<file path="src/rtl/cam_axis_capture.sv">
// OV7670-style 8-bit RGB565 camera bus to AXI4-Stream video (24-bit RGB) with a small output FIFO.
// State | meaning:  IDLE = not capturing | VBLANK = armed, waiting for vsync fall | ACTIVE = frame lines in progress
module cam_axis_capture #(
  parameter int H_ACTIVE   = 640,
  parameter int V_ACTIVE   = 480,
  parameter int FIFO_DEPTH = 4
) (
  input  logic        Cclk,
  input  logic        rstn,
  input  logic        enable,
  input  logic        cam_vsync,
  input  logic        cam_href,
  input  logic [7:0]  cam_data,
  output logic [23:0] m_axis_video_tdata,
  output logic        m_axis_video_tvalid,
  output logic        m_axis_video_tuser,
  output logic        m_axis_video_tlast,
  input  logic        m_axis_video_tready,
  output logic [15:0] frame_cnt,
  output logic        ovf_err,
  output logic        line_err,
  input  logic        clr_err
);

  localparam int XW = $clog2(H_ACTIVE + 1);
  localparam int YW = $clog2(V_ACTIVE + 1);
  localparam int AW = (FIFO_DEPTH > 1) ? $clog2(FIFO_DEPTH) : 1;
  localparam logic [XW-1:0] X_MAX    = XW'(H_ACTIVE);
  localparam logic [XW-1:0] X_LAST   = XW'(H_ACTIVE - 1);
  localparam logic [YW-1:0] Y_MAX    = YW'(V_ACTIVE);
  localparam logic [AW:0]   FULL_CNT = (AW + 1)'(FIFO_DEPTH);

  typedef enum logic [1:0] {S_IDLE, S_VBLANK, S_ACTIVE} state_t;

  state_t         r_state;
  state_t         w_state_nxt;
  logic           r_vs1, r_vs2, r_hr1, r_hr2;
  logic [7:0]     r_d1;
  logic [7:0]     r_hi;
  logic           r_phase;
  logic           r_sof_pend;
  logic [XW-1:0]  r_x;
  logic [YW-1:0]  r_y;
  logic           r_px_vld, r_px_user, r_px_last;
  logic [23:0]    r_px_data;
  logic [25:0]    r_mem [FIFO_DEPTH];
  logic [AW-1:0]  r_wp, r_rp;
  logic [AW:0]    r_cnt;
  logic [15:0]    r_frame_cnt;
  logic           r_ovf_err, r_line_err;

  logic           w_vs_rise, w_vs_fall, w_hr_fall, w_active, w_frame_end;
  logic           w_px_form, w_px_new, w_px_accept, w_px_drop, w_long;
  logic           w_full, w_valid, w_push, w_pop, w_stage_free;
  logic           w_line_err_set;
  logic [4:0]     w_r5, w_b5;
  logic [5:0]     w_g6;
  logic [23:0]    w_rgb;
  logic [25:0]    w_head;

  always_ff @(posedge Cclk or negedge rstn) begin
    if (!rstn) begin
      r_vs1 <= 1'b0;
      r_vs2 <= 1'b0;
      r_hr1 <= 1'b0;
      r_hr2 <= 1'b0;
      r_d1  <= '0;
    end else begin
      r_vs1 <= cam_vsync;
      r_vs2 <= r_vs1;
      r_hr1 <= cam_href;
      r_hr2 <= r_hr1;
      r_d1  <= cam_data;
    end
  end

  assign w_vs_rise   = r_vs1 & ~r_vs2;
  assign w_vs_fall   = ~r_vs1 & r_vs2;
  assign w_hr_fall   = ~r_hr1 & r_hr2;
  assign w_active    = (r_state == S_ACTIVE);
  assign w_frame_end = w_active & w_vs_rise;

  always_ff @(posedge Cclk or negedge rstn) begin
    if (!rstn) r_state <= S_IDLE;
    else       r_state <= w_state_nxt;
  end

  always_comb begin
    w_state_nxt = r_state;
    case (r_state)
      S_IDLE:   if (enable && w_vs_rise) w_state_nxt = S_VBLANK;
      S_VBLANK: if (w_vs_fall) w_state_nxt = S_ACTIVE;
      S_ACTIVE: if (w_vs_rise) w_state_nxt = enable ? S_VBLANK : S_IDLE;
      default:  w_state_nxt = S_IDLE;
    endcase
  end

  assign w_r5  = r_hi[7:3];
  assign w_g6  = {r_hi[2:0], r_d1[7:5]};
  assign w_b5  = r_d1[4:0];
  assign w_rgb = {w_r5, w_r5[4:2], w_g6, w_g6[5:4], w_b5, w_b5[4:2]};

  assign w_full       = (r_cnt == FULL_CNT);
  assign w_valid      = (r_cnt != '0);
  assign w_pop        = w_valid & m_axis_video_tready;
  assign w_push       = r_px_vld & (~w_full | w_pop);
  assign w_stage_free = ~r_px_vld | w_push;

  assign w_px_form   = w_active & r_hr1 & r_phase;
  assign w_px_new    = w_px_form & (r_x < X_MAX) & (r_y < Y_MAX);
  assign w_px_accept = w_px_new & w_stage_free;
  assign w_px_drop   = w_px_new & ~w_stage_free;
  assign w_long      = w_px_form & (r_x >= X_MAX) & (r_y < Y_MAX);

  assign w_line_err_set = w_long
                        | (w_active & w_hr_fall & r_phase & (r_y < Y_MAX))
                        | (w_active & w_hr_fall & (r_x != '0) & (r_x < X_MAX))
                        | (w_frame_end & (r_y < Y_MAX));

  // x advances for every in-window pixel, even a dropped one, so tlast stays on the true line end
  always_ff @(posedge Cclk or negedge rstn) begin
    if (!rstn) begin
      r_x        <= '0;
      r_y        <= '0;
      r_phase    <= 1'b0;
      r_hi       <= '0;
      r_sof_pend <= 1'b0;
    end else if ((r_state == S_VBLANK) && w_vs_fall) begin
      r_x        <= '0;
      r_y        <= '0;
      r_phase    <= 1'b0;
      r_sof_pend <= 1'b1;
    end else if (w_active) begin
      if (r_hr1) begin
        r_phase <= ~r_phase;
        if (!r_phase)    r_hi       <= r_d1;
        if (w_px_new)    r_x        <= r_x + XW'(1);
        if (w_px_accept) r_sof_pend <= 1'b0;
      end else if (w_hr_fall) begin
        if (r_x != '0) r_y <= r_y + YW'(1);
        r_x     <= '0;
        r_phase <= 1'b0;
      end
    end
  end

  // Stage register holds one pixel while the FIFO is full; the next pixel is dropped only if it is still occupied
  always_ff @(posedge Cclk or negedge rstn) begin
    if (!rstn) begin
      r_px_vld  <= 1'b0;
      r_px_user <= 1'b0;
      r_px_last <= 1'b0;
      r_px_data <= '0;
    end else if (w_px_accept) begin
      r_px_vld  <= 1'b1;
      r_px_user <= r_sof_pend;
      r_px_last <= (r_x == X_LAST);
      r_px_data <= w_rgb;
    end else if (w_push) begin
      r_px_vld  <= 1'b0;
    end
  end

  always_ff @(posedge Cclk or negedge rstn) begin
    if (!rstn) begin
      for (int i = 0; i < FIFO_DEPTH; i++) r_mem[i] <= '0;
      r_wp  <= '0;
      r_rp  <= '0;
      r_cnt <= '0;
    end else begin
      if (w_push) begin
        r_mem[r_wp] <= {r_px_user, r_px_last, r_px_data};
        r_wp        <= r_wp + AW'(1);
      end
      if (w_pop) r_rp <= r_rp + AW'(1);
      case ({w_push, w_pop})
        2'b10:   r_cnt <= r_cnt + (AW + 1)'(1);
        2'b01:   r_cnt <= r_cnt - (AW + 1)'(1);
        default: r_cnt <= r_cnt;
      endcase
    end
  end

  always_ff @(posedge Cclk or negedge rstn) begin
    if (!rstn) begin
      r_frame_cnt <= '0;
      r_ovf_err   <= 1'b0;
      r_line_err  <= 1'b0;
    end else begin
      if (w_frame_end && (r_y == Y_MAX)) r_frame_cnt <= r_frame_cnt + 16'd1;
      if (w_px_drop)    r_ovf_err <= 1'b1;
      else if (clr_err) r_ovf_err <= 1'b0;
      if (w_line_err_set) r_line_err <= 1'b1;
      else if (clr_err)   r_line_err <= 1'b0;
    end
  end

  assign w_head              = r_mem[r_rp];
  assign m_axis_video_tvalid = w_valid;
  assign m_axis_video_tdata  = w_valid ? w_head[23:0] : 24'd0;
  assign m_axis_video_tlast  = w_valid & w_head[24];
  assign m_axis_video_tuser  = w_valid & w_head[25];
  assign frame_cnt           = r_frame_cnt;
  assign ovf_err             = r_ovf_err;
  assign line_err            = r_line_err;

endmodule

</file>
<file path="config.mk">
export PLATFORM = asap7
export DESIGN_NAME = cam_axis_capture
export DESIGN_NICKNAME = d
export VERILOG_FILES = /design/src/rtl/cam_axis_capture.sv
export SDC_FILE = /design/constraint.sdc
export NUM_CORES = 1
export LEC_CHECK = 0
export CAP_MARGIN = 5
export CELL_PAD_IN_SITES_DETAIL_PLACEMENT = 0
export CELL_PAD_IN_SITES_GLOBAL_PLACEMENT = 2
export CORE_MARGIN = 1.2
export CORE_UTILIZATION = 48
export CORNER = TC
export CTS_BUF_LIST = BUFx16f_ASAP7_75t_R
export DETAILED_ROUTE_END_ITERATION = 8
export DONT_BUFFER_PORTS = 1
export PLACE_DENSITY = 0.95
export SLEW_MARGIN = 0
export SYNTH_ARGS = -nofsm -noshare
export SYNTH_HDL_FRONTEND = slang
export SYNTH_SLANG_ARGS = --single-unit
</file>
<file path="constraint.sdc">
# times in ps, capacitances in fF
create_clock -name Cclk -period 729 [get_ports Cclk]
set_clock_uncertainty 10 [all_clocks]
set_input_delay 72.9 -clock Cclk [delete_from_list [all_inputs] [get_ports Cclk]]
set_output_delay 72.9 -clock Cclk [all_outputs]
set_load 2 [all_outputs]
</file>
==> results of run 1 <==
-- flip-flops by register name, indices dropped and copies added, names as in the netlist, 3 cells and up --
name and count:
r_mem 72, frame_cnt 16, r_px_data 16, r_x 10, r_y 9, r_d1 8
r_hi 8, r_cnt 3
-- worst min path at each step --
stage                startpoint      endpoint  slack (ps)
floorplan                  rstn  frame_cnt[0]          42
global placement           rstn     r_mem[84]          46
detailed placement         rstn     r_mem[84]          45
CTS                 cam_data[0]       r_d1[0]         0.3
global route           cam_href         r_hr1         0.8
finish              cam_data[7]       r_d1[7]           3
-- timing repair --
| item | in CTS | in global routing |
|---|---|---|
| endpoints found under the hold margin | 170 | 11 |
| hold buffers | 12 | 1 |
| setup buffers | 0 | 0 |
-- area by class of cell --
type | count | area, sq um | share of cell area [%]
flip-flops and latches | 159 | 60.3 | 45.8
repair buffers | 16 | 2.07 | 1.57
multi-input cells | 458 | 47.7 | 36.3
inverters | 75 | 3.28 | 2.50
clock buffers | 17 | 5.45 | 4.15
tie cells | 159 | 6.95 | 5.29
clock inverters | 15 | 2.42 | 1.84
well taps | 114 | 3.32 | 2.53
-- power breakdown --
part / total [mW] / internal (mW) / switching, mW
Combinational: 0.149 / 0.0707 / 0.0781
Clock: 0.299 / 0.172 / 0.126
Sequential: 0.318 / 0.263 / 0.0550
-- kinds of logic (layout without fill, tap and decap cells) --
| logic type | after synthesis | after routing | synth area share [%] |
|---|---|---|---|
| buffers and inverters | 142 | 123 | 7.13 |
| AND/OR/NAND/NOR | 246 | 246 | 19.2 |
| XOR/XNOR | 23 | 23 | 3.20 |
| flip-flops | 159 | 159 | 51.8 |
| AO/OA/AOI/OAI | 189 | 189 | 18.6 |
| other | 1 | 159 | 0.0376 |
-- critical path: cells and delay by family (launching register included) --
kind / cells / cell delay, ps
compound gates: 2 / 106
buf+inv: 1 / 93
flops: 1 / 118
-- placed cells by master (no fill, tap or decap), drive strengths merged, types with 21 or more instances in the layout --
| cell | netlist | layout |
|---|---|---|
| DFFASRHQN | 159 | 159 |
| TIEHI | 1 | 159 |
| AOI21 | 102 | 102 |
| INV | 75 | 86 |
| AND2 | 82 | 82 |
| NAND2 | 47 | 47 |
| AND3 | 43 | 43 |
| OA211 | 42 | 42 |
| BUF | 67 | 33 |
| OA21 | 21 | 21 |
-- layer usage --
layer / wire [microns] / global-route usage, % / share of wire, %
M2: 831 / 19.4 / 41
M7: 0 / 0 / 0
M6: 0 / 0 / 0
M3: 1010 / 15.5 / 50
M4: 157 / 2.23 / 7.7
M5: 35 / 1.54 / 1.7
-- per-stage QoR --
stage	cell area (sq um)	util, %	setup slack [ps]
after detailed placement	122	51.0	301
after global placement	122	51.0	307
after floorplan	123	-	404
final	131	55.1	262
after global routing	131	55.1	247
after CTS	131	54.7	258
==> out/results.tsv, run 1 <==
stage	metric	value	unit
worst_setup_path	r2r.worst_path.cells	5	
die	horizontal_die_dimension	18.0	microns
status	result_of_the_run	finished clean	
logic_synthesis	ys_top_cells_by_count	159 x DFFASRHQNx1_ASAP7_75t_R, 102 x AOI21x1_ASAP7_75t_R, 82 x AND2x2_ASAP7_75t_R, 75 x INVx1_ASAP7_75t_R, 62 x BUFx2_ASAP7_75t_R	
logic_synthesis	yosys.cell_count.top_type	DFFASRHQNx1_ASAP7_75t_R	
die	die_area	323	sq um
timing	totalNegativeSetupSlack	0	ps
logic_synthesis	avgSynthCellArea	0.153	sq um
power	peak_supply_drop	3010	uV
run	max-cap-violations	0	
die	chipHeight	18.0	microns
worst_setup_path	timing.critical_path.arrival	384	ps
timing	rsz0062_at_grt	false	
worst_setup_path	timing.critical_path.cells	INVx1 > OA211x2 > OA21x2	
timing	final.hold.worst_slack	3.28	ps
logic_synthesis	synth_top_area_share	51.8	%
worst_setup_path	setup.worst_path.start_class	flip-flop	
worst_setup_path	worst_r2r_endpoint	r_x[3]	
timing	post-route-min-period	467	ps
global_route	grt_overflow	0	
logic_synthesis	ys_ff_latch	159	
worst_setup_path	timing.critical_path.to_type	output pin	
global_route	pin_count_of_the_biggest_net_entering_global_routing	160	
worst_setup_path	r2r_startpoint	r_phase	
timing	maxSlewViolCount	0	
cts	clock_sink_total	159	
place	dp.final_hpwl	1320	microns
worst_setup_path	ff2ff_setup_slack	299	ps
layout	antenna_cells_inserted	0	
layout	final_net_count	901	
timing	setup_violations	0	
worst_setup_path	cp.required	646	ps
worst_setup_path	crit_path_top_delay_cell	DFFASRHQNx1_ASAP7_75t_R	
logic_synthesis	postSynth.asyncResetShare	100	%
die	io-pin-count	60	
layout	area_delta_synth_final	13.0	%
logic_synthesis	yosysSeqAreaShare	51.8	%
global_route	grt_use_total	7.87	%
cts	clock_h_tree_levels	4	
routing	first_iter_violations	176	
worst_setup_path	slowest_stage_delay_cp	118	ps
hold_path	holdPathStages	1	
logic_synthesis	syn_inst	760	
logic_synthesis	ys_top_cells_by_area	DFFASRHQNx1_ASAP7_75t_R 52%, AOI21x1_ASAP7_75t_R 10%, AND2x2_ASAP7_75t_R 6.2%, OA211x2_ASAP7_75t_R 4.2%, BUFx2_ASAP7_75t_R 3.9%	
power	power.density	5820	nW/um^2
routing	post_drt_via_cell_ratio	6.93	
die	initial_core_utilization	48.8	%
timing	final_hold_viol_count	0	
place	finalWeightedCongestion	0.559	
logic_synthesis	ys_types	31	
power	report.power.total	765	uW
worst_setup_path	critical_path.max_fanout	20	
cts	numCtsBuffers	17	
die	placement_row_count	57	
power	leakagePower	101	nW
cts	cts-root-buf	BUFx16f_ASAP7_75t_R	
timing	slew_headroom	27.3	%
global_route	grt_pass1_vias	6233	
worst_setup_path	crit_path_end	m_axis_video_tdata[21]	
cts	clk_path_buf_depth	2	
routing	wl_per_cell	2.01	microns
cts	clock_transition_at_the_register_clock_pins_on_the_worst_setup_and_hold_paths_after_cts	14	ps
logic_synthesis	synth_area_leader_cell	DFFASRHQNx1_ASAP7_75t_R	
global_route	global_route_wire_length_before_repair	3270	microns
routing	ant_nets	0	
place	placed_cells_incl_taps	966	
cts	clock_tree_from_tritoncts	done	
routing	drt_pass1_iterations	4	
routing	final_wirelength	2030	microns
logic_synthesis	yosysWarningCount	1	
routing	detailroute.via_count	7020	
place	numPortBuffers	0	
logic_synthesis	synth_ff_type	DFFASRHQNx1_ASAP7_75t_R	
routing	drc_errors	0	
hold_path	hold_path_class	input port to flip-flop	
logic_synthesis	area_of_the_mapped_netlist	116	sq um
timing	timing.final.crit_share	64.0	%
worst_setup_path	timing_worst_setup_path_type	flip-flop to output pin	
worst_setup_path	startpoint	r_rp[1]	
die	coreArea	239	sq um
layout	layout.filler_cells	1208	
layout	finalNonFillerCells	1013	
cts	clk-insertion-delay-late	61	ps
timing	clock.fmax	2.14	GHz
timing	tightestPinTransition	233	ps
layout	final_layout_size_suffix_gt1_share	24.9	%
(Power assumes the default switching activity.)
==> run 2, diff against run 1 <==
--- a/config.mk
+++ b/config.mk
@@ -9,12 +9,12 @@
 export CELL_PAD_IN_SITES_DETAIL_PLACEMENT = 0
 export CELL_PAD_IN_SITES_GLOBAL_PLACEMENT = 2
 export CORE_MARGIN = 1.2
-export CORE_UTILIZATION = 48
+export CORE_UTILIZATION = 44
 export CORNER = TC
 export CTS_BUF_LIST = BUFx16f_ASAP7_75t_R
 export DETAILED_ROUTE_END_ITERATION = 8
 export DONT_BUFFER_PORTS = 1
-export PLACE_DENSITY = 0.95
+export PLACE_DENSITY = 0.9
 export SLEW_MARGIN = 0
 export SYNTH_ARGS = -nofsm -noshare
 export SYNTH_HDL_FRONTEND = slang
==> constraint.sdc (replaced) <==
# times in ps, capacitances in fF
create_clock -name Cclk -period 480 [get_ports Cclk]
set_clock_uncertainty 10 [all_clocks]
set_input_delay 48 -clock Cclk [delete_from_list [all_inputs] [get_ports Cclk]]
set_output_delay 48 -clock Cclk [all_outputs]
set_load 2 [all_outputs]
==> run 2 against run 1 <==
Net effect:
- sequential share of layout area shrank 0.83 points
- non-clock buffer count grew 31
- setup slack worse by 180 ps
- sequential power up 48%
- total power rose by 53%
- via count rose by 0.90%
- register-to-register slack worse by 180 ps
- core utilization fell by 3.2 points
- count of clock-buffer cells in the layout stayed put
- largest cell class unchanged
- largest power group unchanged
- highest routed layer unchanged
==> out/results.tsv, run 2 (same netlist as run 1, synthesis figures left out) <==
stage	metric	value	unit	change
die	die_area	348	sq um	+7.9%
timing	maxSlewViolCount	0		unchanged
cts	post-cts-setup-buffers	0		unchanged
timing	final.hold.worst_slack	3.04	ps	-0.232 ps
worst_setup_path	setup.worst_path.start_class	flip-flop		
power	power.share.combinational	21.0	%	+1.5 points
place	numPortBuffers	0		unchanged
die	horizontal_die_dimension	18.7	microns	+3.9%
layout	area_delta_synth_final	15.1	%	
routing	detailroute.via_count	7083		+0.90%
hold_path	hold_path_class	input port to flip-flop		
routing	drt_pass1_iterations	4		unchanged
die	initial_core_utilization	45.1	%	-3.7 points
cts	clock_h_tree_levels	4		unchanged
timing	rsz0062_at_grt	false		
global_route	grt_use_total	7.60	%	-0.26 points
place	placed_cells_incl_taps	977		+1.1%
hold_path	worstHoldEndpoint	r_rp[0]		
cts	clk-insertion-delay-late	61	ps	about the same
die	placement_row_count	59		+3.5%
layout	final_layout_size_suffix_gt1_share	27.4	%	+2.5 points
die	io-pin-count	60		unchanged
layout	largest_register_ffs	72		unchanged
global_route	grt_pass1_vias	6432		+3.2%
worst_setup_path	timing.critical_path.cells	INVx1 > OR3x1 > OA21x2		
worst_setup_path	cp.required	422	ps	-224 ps
cts	clock_tree_from_tritoncts	done		
worst_setup_path	critical_path.max_fanout	21		+5.0%
power	clkPwrFrac	38.8	%	-0.2 points
routing	ant_nets	0		unchanged
worst_setup_path	worst_r2r_endpoint	r_mem[101]		
status	result_of_the_run	finished clean		
routing	final_wirelength	2110	microns	+3.5%
cts	cts-root-buf	BUFx16f_ASAP7_75t_R		
power	power.switching_fraction	33.8	%	-0.11 points
power	peak_supply_drop	5040	uV	+67%
global_route	grt_overflow	0		unchanged
power	internal_power	774	uW	+53%
worst_setup_path	slowest_stage_delay_cp	97	ps	-21 ps
routing	drc_errors	0		unchanged
timing	final_hold_viol_count	0		unchanged
worst_setup_path	timing.critical_path.arrival	336	ps	-48 ps
timing	timing.final.crit_share	82.1	%	
place	placement.setup.worst_slack	126	ps	-175 ps
place	dp.final_hpwl	1350	microns	+2.8%
cts	clock_sink_total	159		unchanged
timing	clock.fmax	2.54	GHz	
layout	antenna_cells_inserted	0		unchanged
cts	numCtsBuffers	17		unchanged
worst_setup_path	path_delay_family	simple AND/OR/NAND/NOR gates		
layout	layout.filler_cells	1346		+11%
worst_setup_path	ff2ff_setup_slack	119	ps	-181 ps
worst_setup_path	r2r.worst_path.cells	5		unchanged
global_route	pin_count_of_the_biggest_net_entering_global_routing	160		unchanged
worst_setup_path	timing.critical_path.to_type	output pin		
layout	mostFrequentLayoutCells	159 x DFFASRHQNx1_ASAP7_75t_R, 159 x TIEHIx1_ASAP7_75t_R, 102 x AOI21x1_ASAP7_75t_R		
cts	clk_path_buf_depth	2		unchanged
layout	multi_input_area	47.7	sq um	unchanged
layout	finalNonFillerCells	1048		+3.5%
timing	final_critical_path_setup_slack	85.7	ps	-176 ps
cts	clock_transition_at_the_register_clock_pins_on_the_worst_setup_and_hold_paths_after_cts	13	ps	about the same
timing	totalNegativeSetupSlack	0	ps	unchanged
power	power_switching	395	uW	+52%
hold_path	min-delay-start	m_axis_video_tready		
hold_path	holdPathStages	3		+2
timing	setup_violations	0		unchanged
routing	post_drt_via_cell_ratio	6.76		-2.5%
worst_setup_path	timing_worst_setup_path_type	flip-flop to output pin		
routing	first_iter_violations	173		-1.7%
timing	post-route-min-period	394	ps	
layout	max_flop_register	r_mem		
die	chipHeight	18.7	microns	+3.9%
cts	cts.hold.buffers_added	35		+23
timing	slew_headroom	28.5	%	+1.2 points
place	finalWeightedCongestion	0.542		-3.0%
global_route	global_route_wire_length_before_repair	3380	microns	+3.3%
routing	wl_per_cell	2.01	microns	about the same
worst_setup_path	crit_path_buf_inv_count	1		unchanged
power	leakagePower	103	nW	+2.7%
layout	final_net_count	932		+3.4%
worst_setup_path	crit_path_top_delay_cell	OR3x1_ASAP7_75t_R		
power	power.density	8730	nW/um^2	+50%
run	max-cap-violations	0		unchanged
worst_setup_path	r2r_startpoint	r_cnt[2]		
die	coreArea	258	sq um	+8.2%
timing	tightestPinTransition	229	ps	-3.70 ps
power	seq_pwr_share	40.2	%	-1.3 points
layout	layout.area.seq	60.3	sq um	unchanged
## run 2: final cells by class
cell class	count	area share (%)
tap	118	2.57
tie	159	5.19
clock buffer	17	4.07
inverter	75	2.45
multi-input combinational	458	35.6
timing repair buffer	47	3.31
clock inverter	15	1.77
sequential	159	45.0
## run 2: per-layer routing
layer | vias to the layer above | routed length, microns | track usage [%]
M6 | 0 | 0 | 0
M5 | 0 | 37 | 1.73
M4 | 39 | 165 | 2.15
M2 | 4050 | 848 | 18.4
M7 | - | 0 | 0
M3 | 319 | 1050 | 15.1
M1 | 2675 | - | -
## run 2: power by group through the flow
stage               Sequential [mW]  Combinational, mW  Clock (mW)
floorplan                     0.433              0.265           0
global placement              0.477              0.231           0
detailed placement            0.477              0.232           0
CTS                           0.471              0.245       0.457
global route                  0.475              0.260       0.470
finish                        0.470              0.246       0.453
## run 2: worst max-delay path by stage
| stage | to | start | cells after the start | slack, ps |
|---|---|---|---|---|
| finish | m_axis_video_tdata[16] | r_cnt[1] | 3 | 86 |
| floorplan | frame_cnt[15] | frame_cnt[4] | 6 | 162 |
| CTS | m_axis_video_tdata[21] | r_cnt[1] | 3 | 74 |
| global route | m_axis_video_tdata[21] | r_cnt[1] | 3 | 63 |
| detailed placement | r_x[9] | r_y[5] | 5 | 126 |
| global placement | r_x[9] | r_y[5] | 5 | 129 |
## run 2: tightest hold or removal path, stage by stage
cell                 delay (ps)
BUFx2_ASAP7_75t_R            17
AOI21x1_ASAP7_75t_R          11
NOR2x1_ASAP7_75t_R           11
## run 2: stage by stage
stage / utilization (%) / instance area [sq um] / total power [mW]
after floorplan: - / 123 / 0.698
after global placement: 47.4 / 122 / 0.708
after detailed placement: 47.4 / 122 / 0.710
after CTS: 51.5 / 133 / 1.17
after global routing: 51.9 / 134 / 1.21
final: 51.9 / 134 / 1.17
==> run 3, diff against run 2 <==
--- a/config.mk
+++ b/config.mk
@@ -5,16 +5,17 @@
 export SDC_FILE = /design/constraint.sdc
 export NUM_CORES = 1
 export LEC_CHECK = 0
+export ABC_AREA = 1
 export CAP_MARGIN = 5
 export CELL_PAD_IN_SITES_DETAIL_PLACEMENT = 0
 export CELL_PAD_IN_SITES_GLOBAL_PLACEMENT = 2
 export CORE_MARGIN = 1.2
-export CORE_UTILIZATION = 44
+export CORE_UTILIZATION = 40
 export CORNER = TC
 export CTS_BUF_LIST = BUFx16f_ASAP7_75t_R
 export DETAILED_ROUTE_END_ITERATION = 8
 export DONT_BUFFER_PORTS = 1
-export PLACE_DENSITY = 0.9
+export PLACE_DENSITY = 0.87
 export SLEW_MARGIN = 0
 export SYNTH_ARGS = -nofsm -noshare
 export SYNTH_HDL_FRONTEND = slang
==> constraint.sdc (replaced) <==
# times in ps, capacitances in fF
create_clock -name Cclk -period 360 [get_ports Cclk]
set_clock_uncertainty 10 [all_clocks]
set_input_delay 36 -clock Cclk [delete_from_list [all_inputs] [get_ports Cclk]]
set_output_delay 36 -clock Cclk [all_outputs]
set_load 2 [all_outputs]
==> run 3 against run 2 <==
Net effect:
- count of clock-buffer cells in the layout unchanged
- highest routed layer unchanged
- synthesized cell count increased by 7.0%
- critical endpoint is now m_axis_video_tdata[8]
- total power increased by 73%
==> out/results.tsv, run 3 <==
stage	metric	value	unit	change
status	result_of_the_run	finished clean		
logic_synthesis	synth_area_leader_cell	DFFASRHQNx1_ASAP7_75t_R		
logic_synthesis	simple_gate_fraction_of_synth_area	19.0	%	-0.18 points
routing	dr_wl_m4	132	microns	-20%
place	placement.setup.worst_slack	44.3	ps	-81.5 ps
routing	wl_per_cell	1.84	microns	-8.7%
cts	clock_transition_at_the_register_clock_pins_on_the_worst_setup_and_hold_paths_after_cts	13	ps	about the same
global_route	global_route_wire_length_before_repair	3440	microns	+1.7%
timing	slew_headroom	47.6	%	+19 points
routing	final_wirelength	2120	microns	+0.47%
logic_synthesis	ys_top_cells_by_area	DFFASRHQNx1_ASAP7_75t_R 50%, NAND2x1_ASAP7_75t_R 7.6%, AO21x1_ASAP7_75t_R 7.5%, NOR2x1_ASAP7_75t_R 5.6%, OAI21x1_ASAP7_75t_R 4.3%		
die	initial_core_utilization	41.2	%	-3.9 points
logic_synthesis	avgSynthCellArea	0.149	sq um	-2.4%
worst_setup_path	path_delay_family	compound AO/OA/AOI/OAI gates		
worst_setup_path	worst_r2r_endpoint	r_x[7]		
layout	final_net_count	1029		+10%
worst_setup_path	timing.critical_path.to_type	output pin		
cts	clk-insertion-delay-late	61	ps	about the same
global_route	grt_overflow	0		unchanged
cts	clk_path_buf_depth	2		unchanged
routing	drt_pass1_iterations	4		unchanged
worst_setup_path	timing.critical_path.arrival	288	ps	-48 ps
layout	mostFrequentLayoutCells	159 x DFFASRHQNx1_ASAP7_75t_R, 159 x TIEHIx1_ASAP7_75t_R, 105 x NAND2x1_ASAP7_75t_R		
logic_synthesis	synth_top_area_share	49.6	%	-2.2 points
timing	clock.fmax	3.00	GHz	
run	max-cap-violations	0		unchanged
global_route	m4_usage	1.58	%	-0.57 points
logic_synthesis	ys_types	34		+9.7%
power	report.power.total	2.02	mW	+73%
cts	clock_tree_from_tritoncts	done		
place	placed_cells_incl_taps	1070		+9.5%
timing	timing.final.crit_share	92.7	%	
worst_setup_path	r2r_startpoint	r_state[1]		
routing	ant_nets	0		unchanged
worst_setup_path	startpoint	r_rp[1]		
die	io-pin-count	60		unchanged
timing	final_hold_viol_count	0		unchanged
layout	finalNonFillerCells	1153		+10%
worst_setup_path	crit_path_buf_inv_count	2		+1
timing	setup_violations	0		unchanged
logic_synthesis	synth_ff_type	DFFASRHQNx1_ASAP7_75t_R		
routing	drc_errors	0		unchanged
power	peak_supply_drop	6350	uV	+26%
routing	detailroute.via_count	7417		+4.7%
routing	first_iter_violations	244		+41%
global_route	grtUsagem2	17.3	%	-1.1 points
cts	clock_sink_total	159		unchanged
cts	post-cts-setup-buffers	0		unchanged
logic_synthesis	synth_xor_area_share	2.91	%	-0.29 points
layout	max_flop_register	r_mem		
worst_setup_path	ff2ff_setup_slack	45	ps	-74 ps
worst_setup_path	critical_path.max_fanout	26		+24%
die	chipHeight	19.8	microns	+6.2%
hold_path	hold_path_class	input port to async pin		
layout	area_delta_synth_final	16.7	%	
timing	final_critical_path_setup_slack	26.2	ps	-59.5 ps
global_route	pin_count_of_the_biggest_net_entering_global_routing	160		unchanged
timing	tightestPinTransition	168	ps	-61.2 ps
logic_synthesis	area_of_the_mapped_netlist	121	sq um	+4.4%
worst_setup_path	timing_worst_setup_path_type	flip-flop to output pin		
global_route	busiest_layer	M2		
layout	largest_register_ffs	72		unchanged
die	die_area	393	sq um	+13%
routing	post_drt_via_cell_ratio	6.43		-4.8%
place	dp.final_hpwl	1400	microns	+3.3%
logic_synthesis	ys_top_cells_by_count	159 x DFFASRHQNx1_ASAP7_75t_R, 105 x NAND2x1_ASAP7_75t_R, 104 x AO21x1_ASAP7_75t_R, 85 x INVx1_ASAP7_75t_R, 78 x NOR2x1_ASAP7_75t_R		
cts	clock_h_tree_levels	4		unchanged
worst_setup_path	setup.worst_path.start_class	flip-flop		
timing	post-route-min-period	334	ps	
logic_synthesis	yosysWarningCount	1		unchanged
worst_setup_path	crit_path_end	m_axis_video_tdata[8]		
logic_synthesis	ys_ff_latch	159		unchanged
logic_synthesis	postSynth.asyncResetShare	100	%	unchanged
place	finalWeightedCongestion	0.529		-2.5%
die	placement_row_count	63		+6.8%
power	leakagePower	102	nW	-1.8%
logic_synthesis	yosysSeqAreaShare	49.6	%	-2.2 points
worst_setup_path	worst-path-stages	5		+2
worst_setup_path	worst_path_most_repeated_cell	AO21x1_ASAP7_75t_R		
timing	rsz0062_at_grt	false		
logic_synthesis	dominant_combinational_cell_family_by_area_after_synthesis	compound AO/OA/AOI/OAI gates		
routing	wl_m3	1020	microns	-3.6%
timing	totalNegativeSetupSlack	0	ps	unchanged
worst_setup_path	r2r.worst_path.cells	7		+2
cts	numCtsBuffers	17		unchanged
layout	post-route-util	48.1	%	-3.8 points
worst_setup_path	slowest_stage_delay_cp	58	ps	-39 ps
logic_synthesis	synth_adder_area_share	0	%	unchanged
die	coreArea	295	sq um	+14%
timing	maxSlewViolCount	0		unchanged
worst_setup_path	crit_path_top_delay_cell	DFFASRHQNx1_ASAP7_75t_R		
worst_setup_path	cp.required	314	ps	-108 ps
layout	antenna_cells_inserted	0		unchanged
worst_setup_path	timing.critical_path.cells	INVx1 > BUFx6f > AO21x1 > AO21x1 > AOI21x1		
cts	cts-root-buf	BUFx16f_ASAP7_75t_R		
global_route	gr-usage-m3	12.9	%	-2.2 points
layout	final_layout_size_suffix_gt1_share	21.5	%	-5.9 points
global_route	grt_use_total	6.76	%	-0.84 points
die	horizontal_die_dimension	19.8	microns	+6.2%
routing	routedLengthm2	933	microns	+10%
place	numPortBuffers	0		unchanged
logic_synthesis	syn_inst	813		+7.0%
logic_synthesis	synthesized_area_fraction_occupied_by_ao_oa_aoi_and_oai_cells	20.5	%	+1.9 points
global_route	grt_pass1_vias	6688		+4.0%
power	power.density	14200	nW/um^2	+63%
logic_synthesis	yosys.cell_count.top_type	DFFASRHQNx1_ASAP7_75t_R		
run 3: cell count changes in the layout (fill, tap and decap cells not counted), sizes merged, moves of 17 or more:
| cell | delta |
|---|---|
| AO21 | +123 |
| AOI21 | -73 |
| AND3 | -25 |
| BUF | +22 |
| AND2 | -66 |
| NAND2 | +60 |
| NOR2 | +73 |
| OAI21 | +31 |
| OA211 | -42 |
| OA21 | +17 |
run 3: how the worst min path moves through the flow:
stage                 from      endpoint  slack, ps  cells past startpoint
floorplan             rstn  frame_cnt[0]          5                      0
global placement      rstn     r_mem[83]         15                      0
detailed placement    rstn     r_mem[83]         14                      0
CTS                 enable    r_state[0]          4                      3
global route        enable    r_state[0]          6                      3
finish                rstn     r_mem[55]          7                      3
run 3: cell families (layout without fill, tap and decap cells):
group,Yosys count,after routing
AO/OA/AOI/OAI,246,246
XOR/XNOR,22,22
buffers and inverters,136,192
flip-flops,159,159
other,1,159
AND/OR/NAND/NOR,249,249
run 3: worst register-to-register path, stage delays in order (launching register included):
cell	delay (ps)
DFFASRHQNx1_ASAP7_75t_R	61
INVx1_ASAP7_75t_R	18
NOR2x1_ASAP7_75t_R	15
AND3x1_ASAP7_75t_R	61
NOR2x2_ASAP7_75t_R	37
NAND2x1_ASAP7_75t_R	57
AOI21x1_ASAP7_75t_R	21
NOR2x1_ASAP7_75t_R	14
run 3: final cells by class:
| class | instances | area (sq um) |
|---|---|---|
| fill | 1479 | 153 |
| sequential | 159 | 60.3 |
| multi-input combinational | 517 | 51.5 |
| tie | 159 | 6.95 |
| timing repair buffer | 69 | 6.42 |
| clock buffer | 17 | 5.45 |
| inverter | 91 | 4.08 |
| tap | 126 | 3.67 |
| clock inverter | 15 | 3.40 |
run 3: repair_timing:
item / CTS / global route
endpoints found under the setup margin: 0 / 0
hold buffers: 48 / 1
endpoints found under the hold margin: 173 / 57
run 3: power by group:
group | switching, mW | leakage (nW) | internal, mW
Combinational | 0.384 | 64.7 | 0.316
Sequential | 0.0937 | 25.9 | 0.600
Clock | 0.270 | 10.9 | 0.354
Total | 0.747 | 102 | 1.27
run 3: metal layers:
layer / share of wire (%) / up-vias
M7: 0 / -
M6: 0 / 0
M5: 1.6 / 0
M4: 6.2 / 41
M3: 48 / 285
M2: 44 / 4233
M1: - / 2858
run 3: metrics by stage:
step	hold WS [ps]	instance area [sq um]
after global placement	15.2	128
after CTS	3.87	141
final	6.87	142
after detailed placement	14.3	128
after global routing	5.50	142
after floorplan	4.84	128
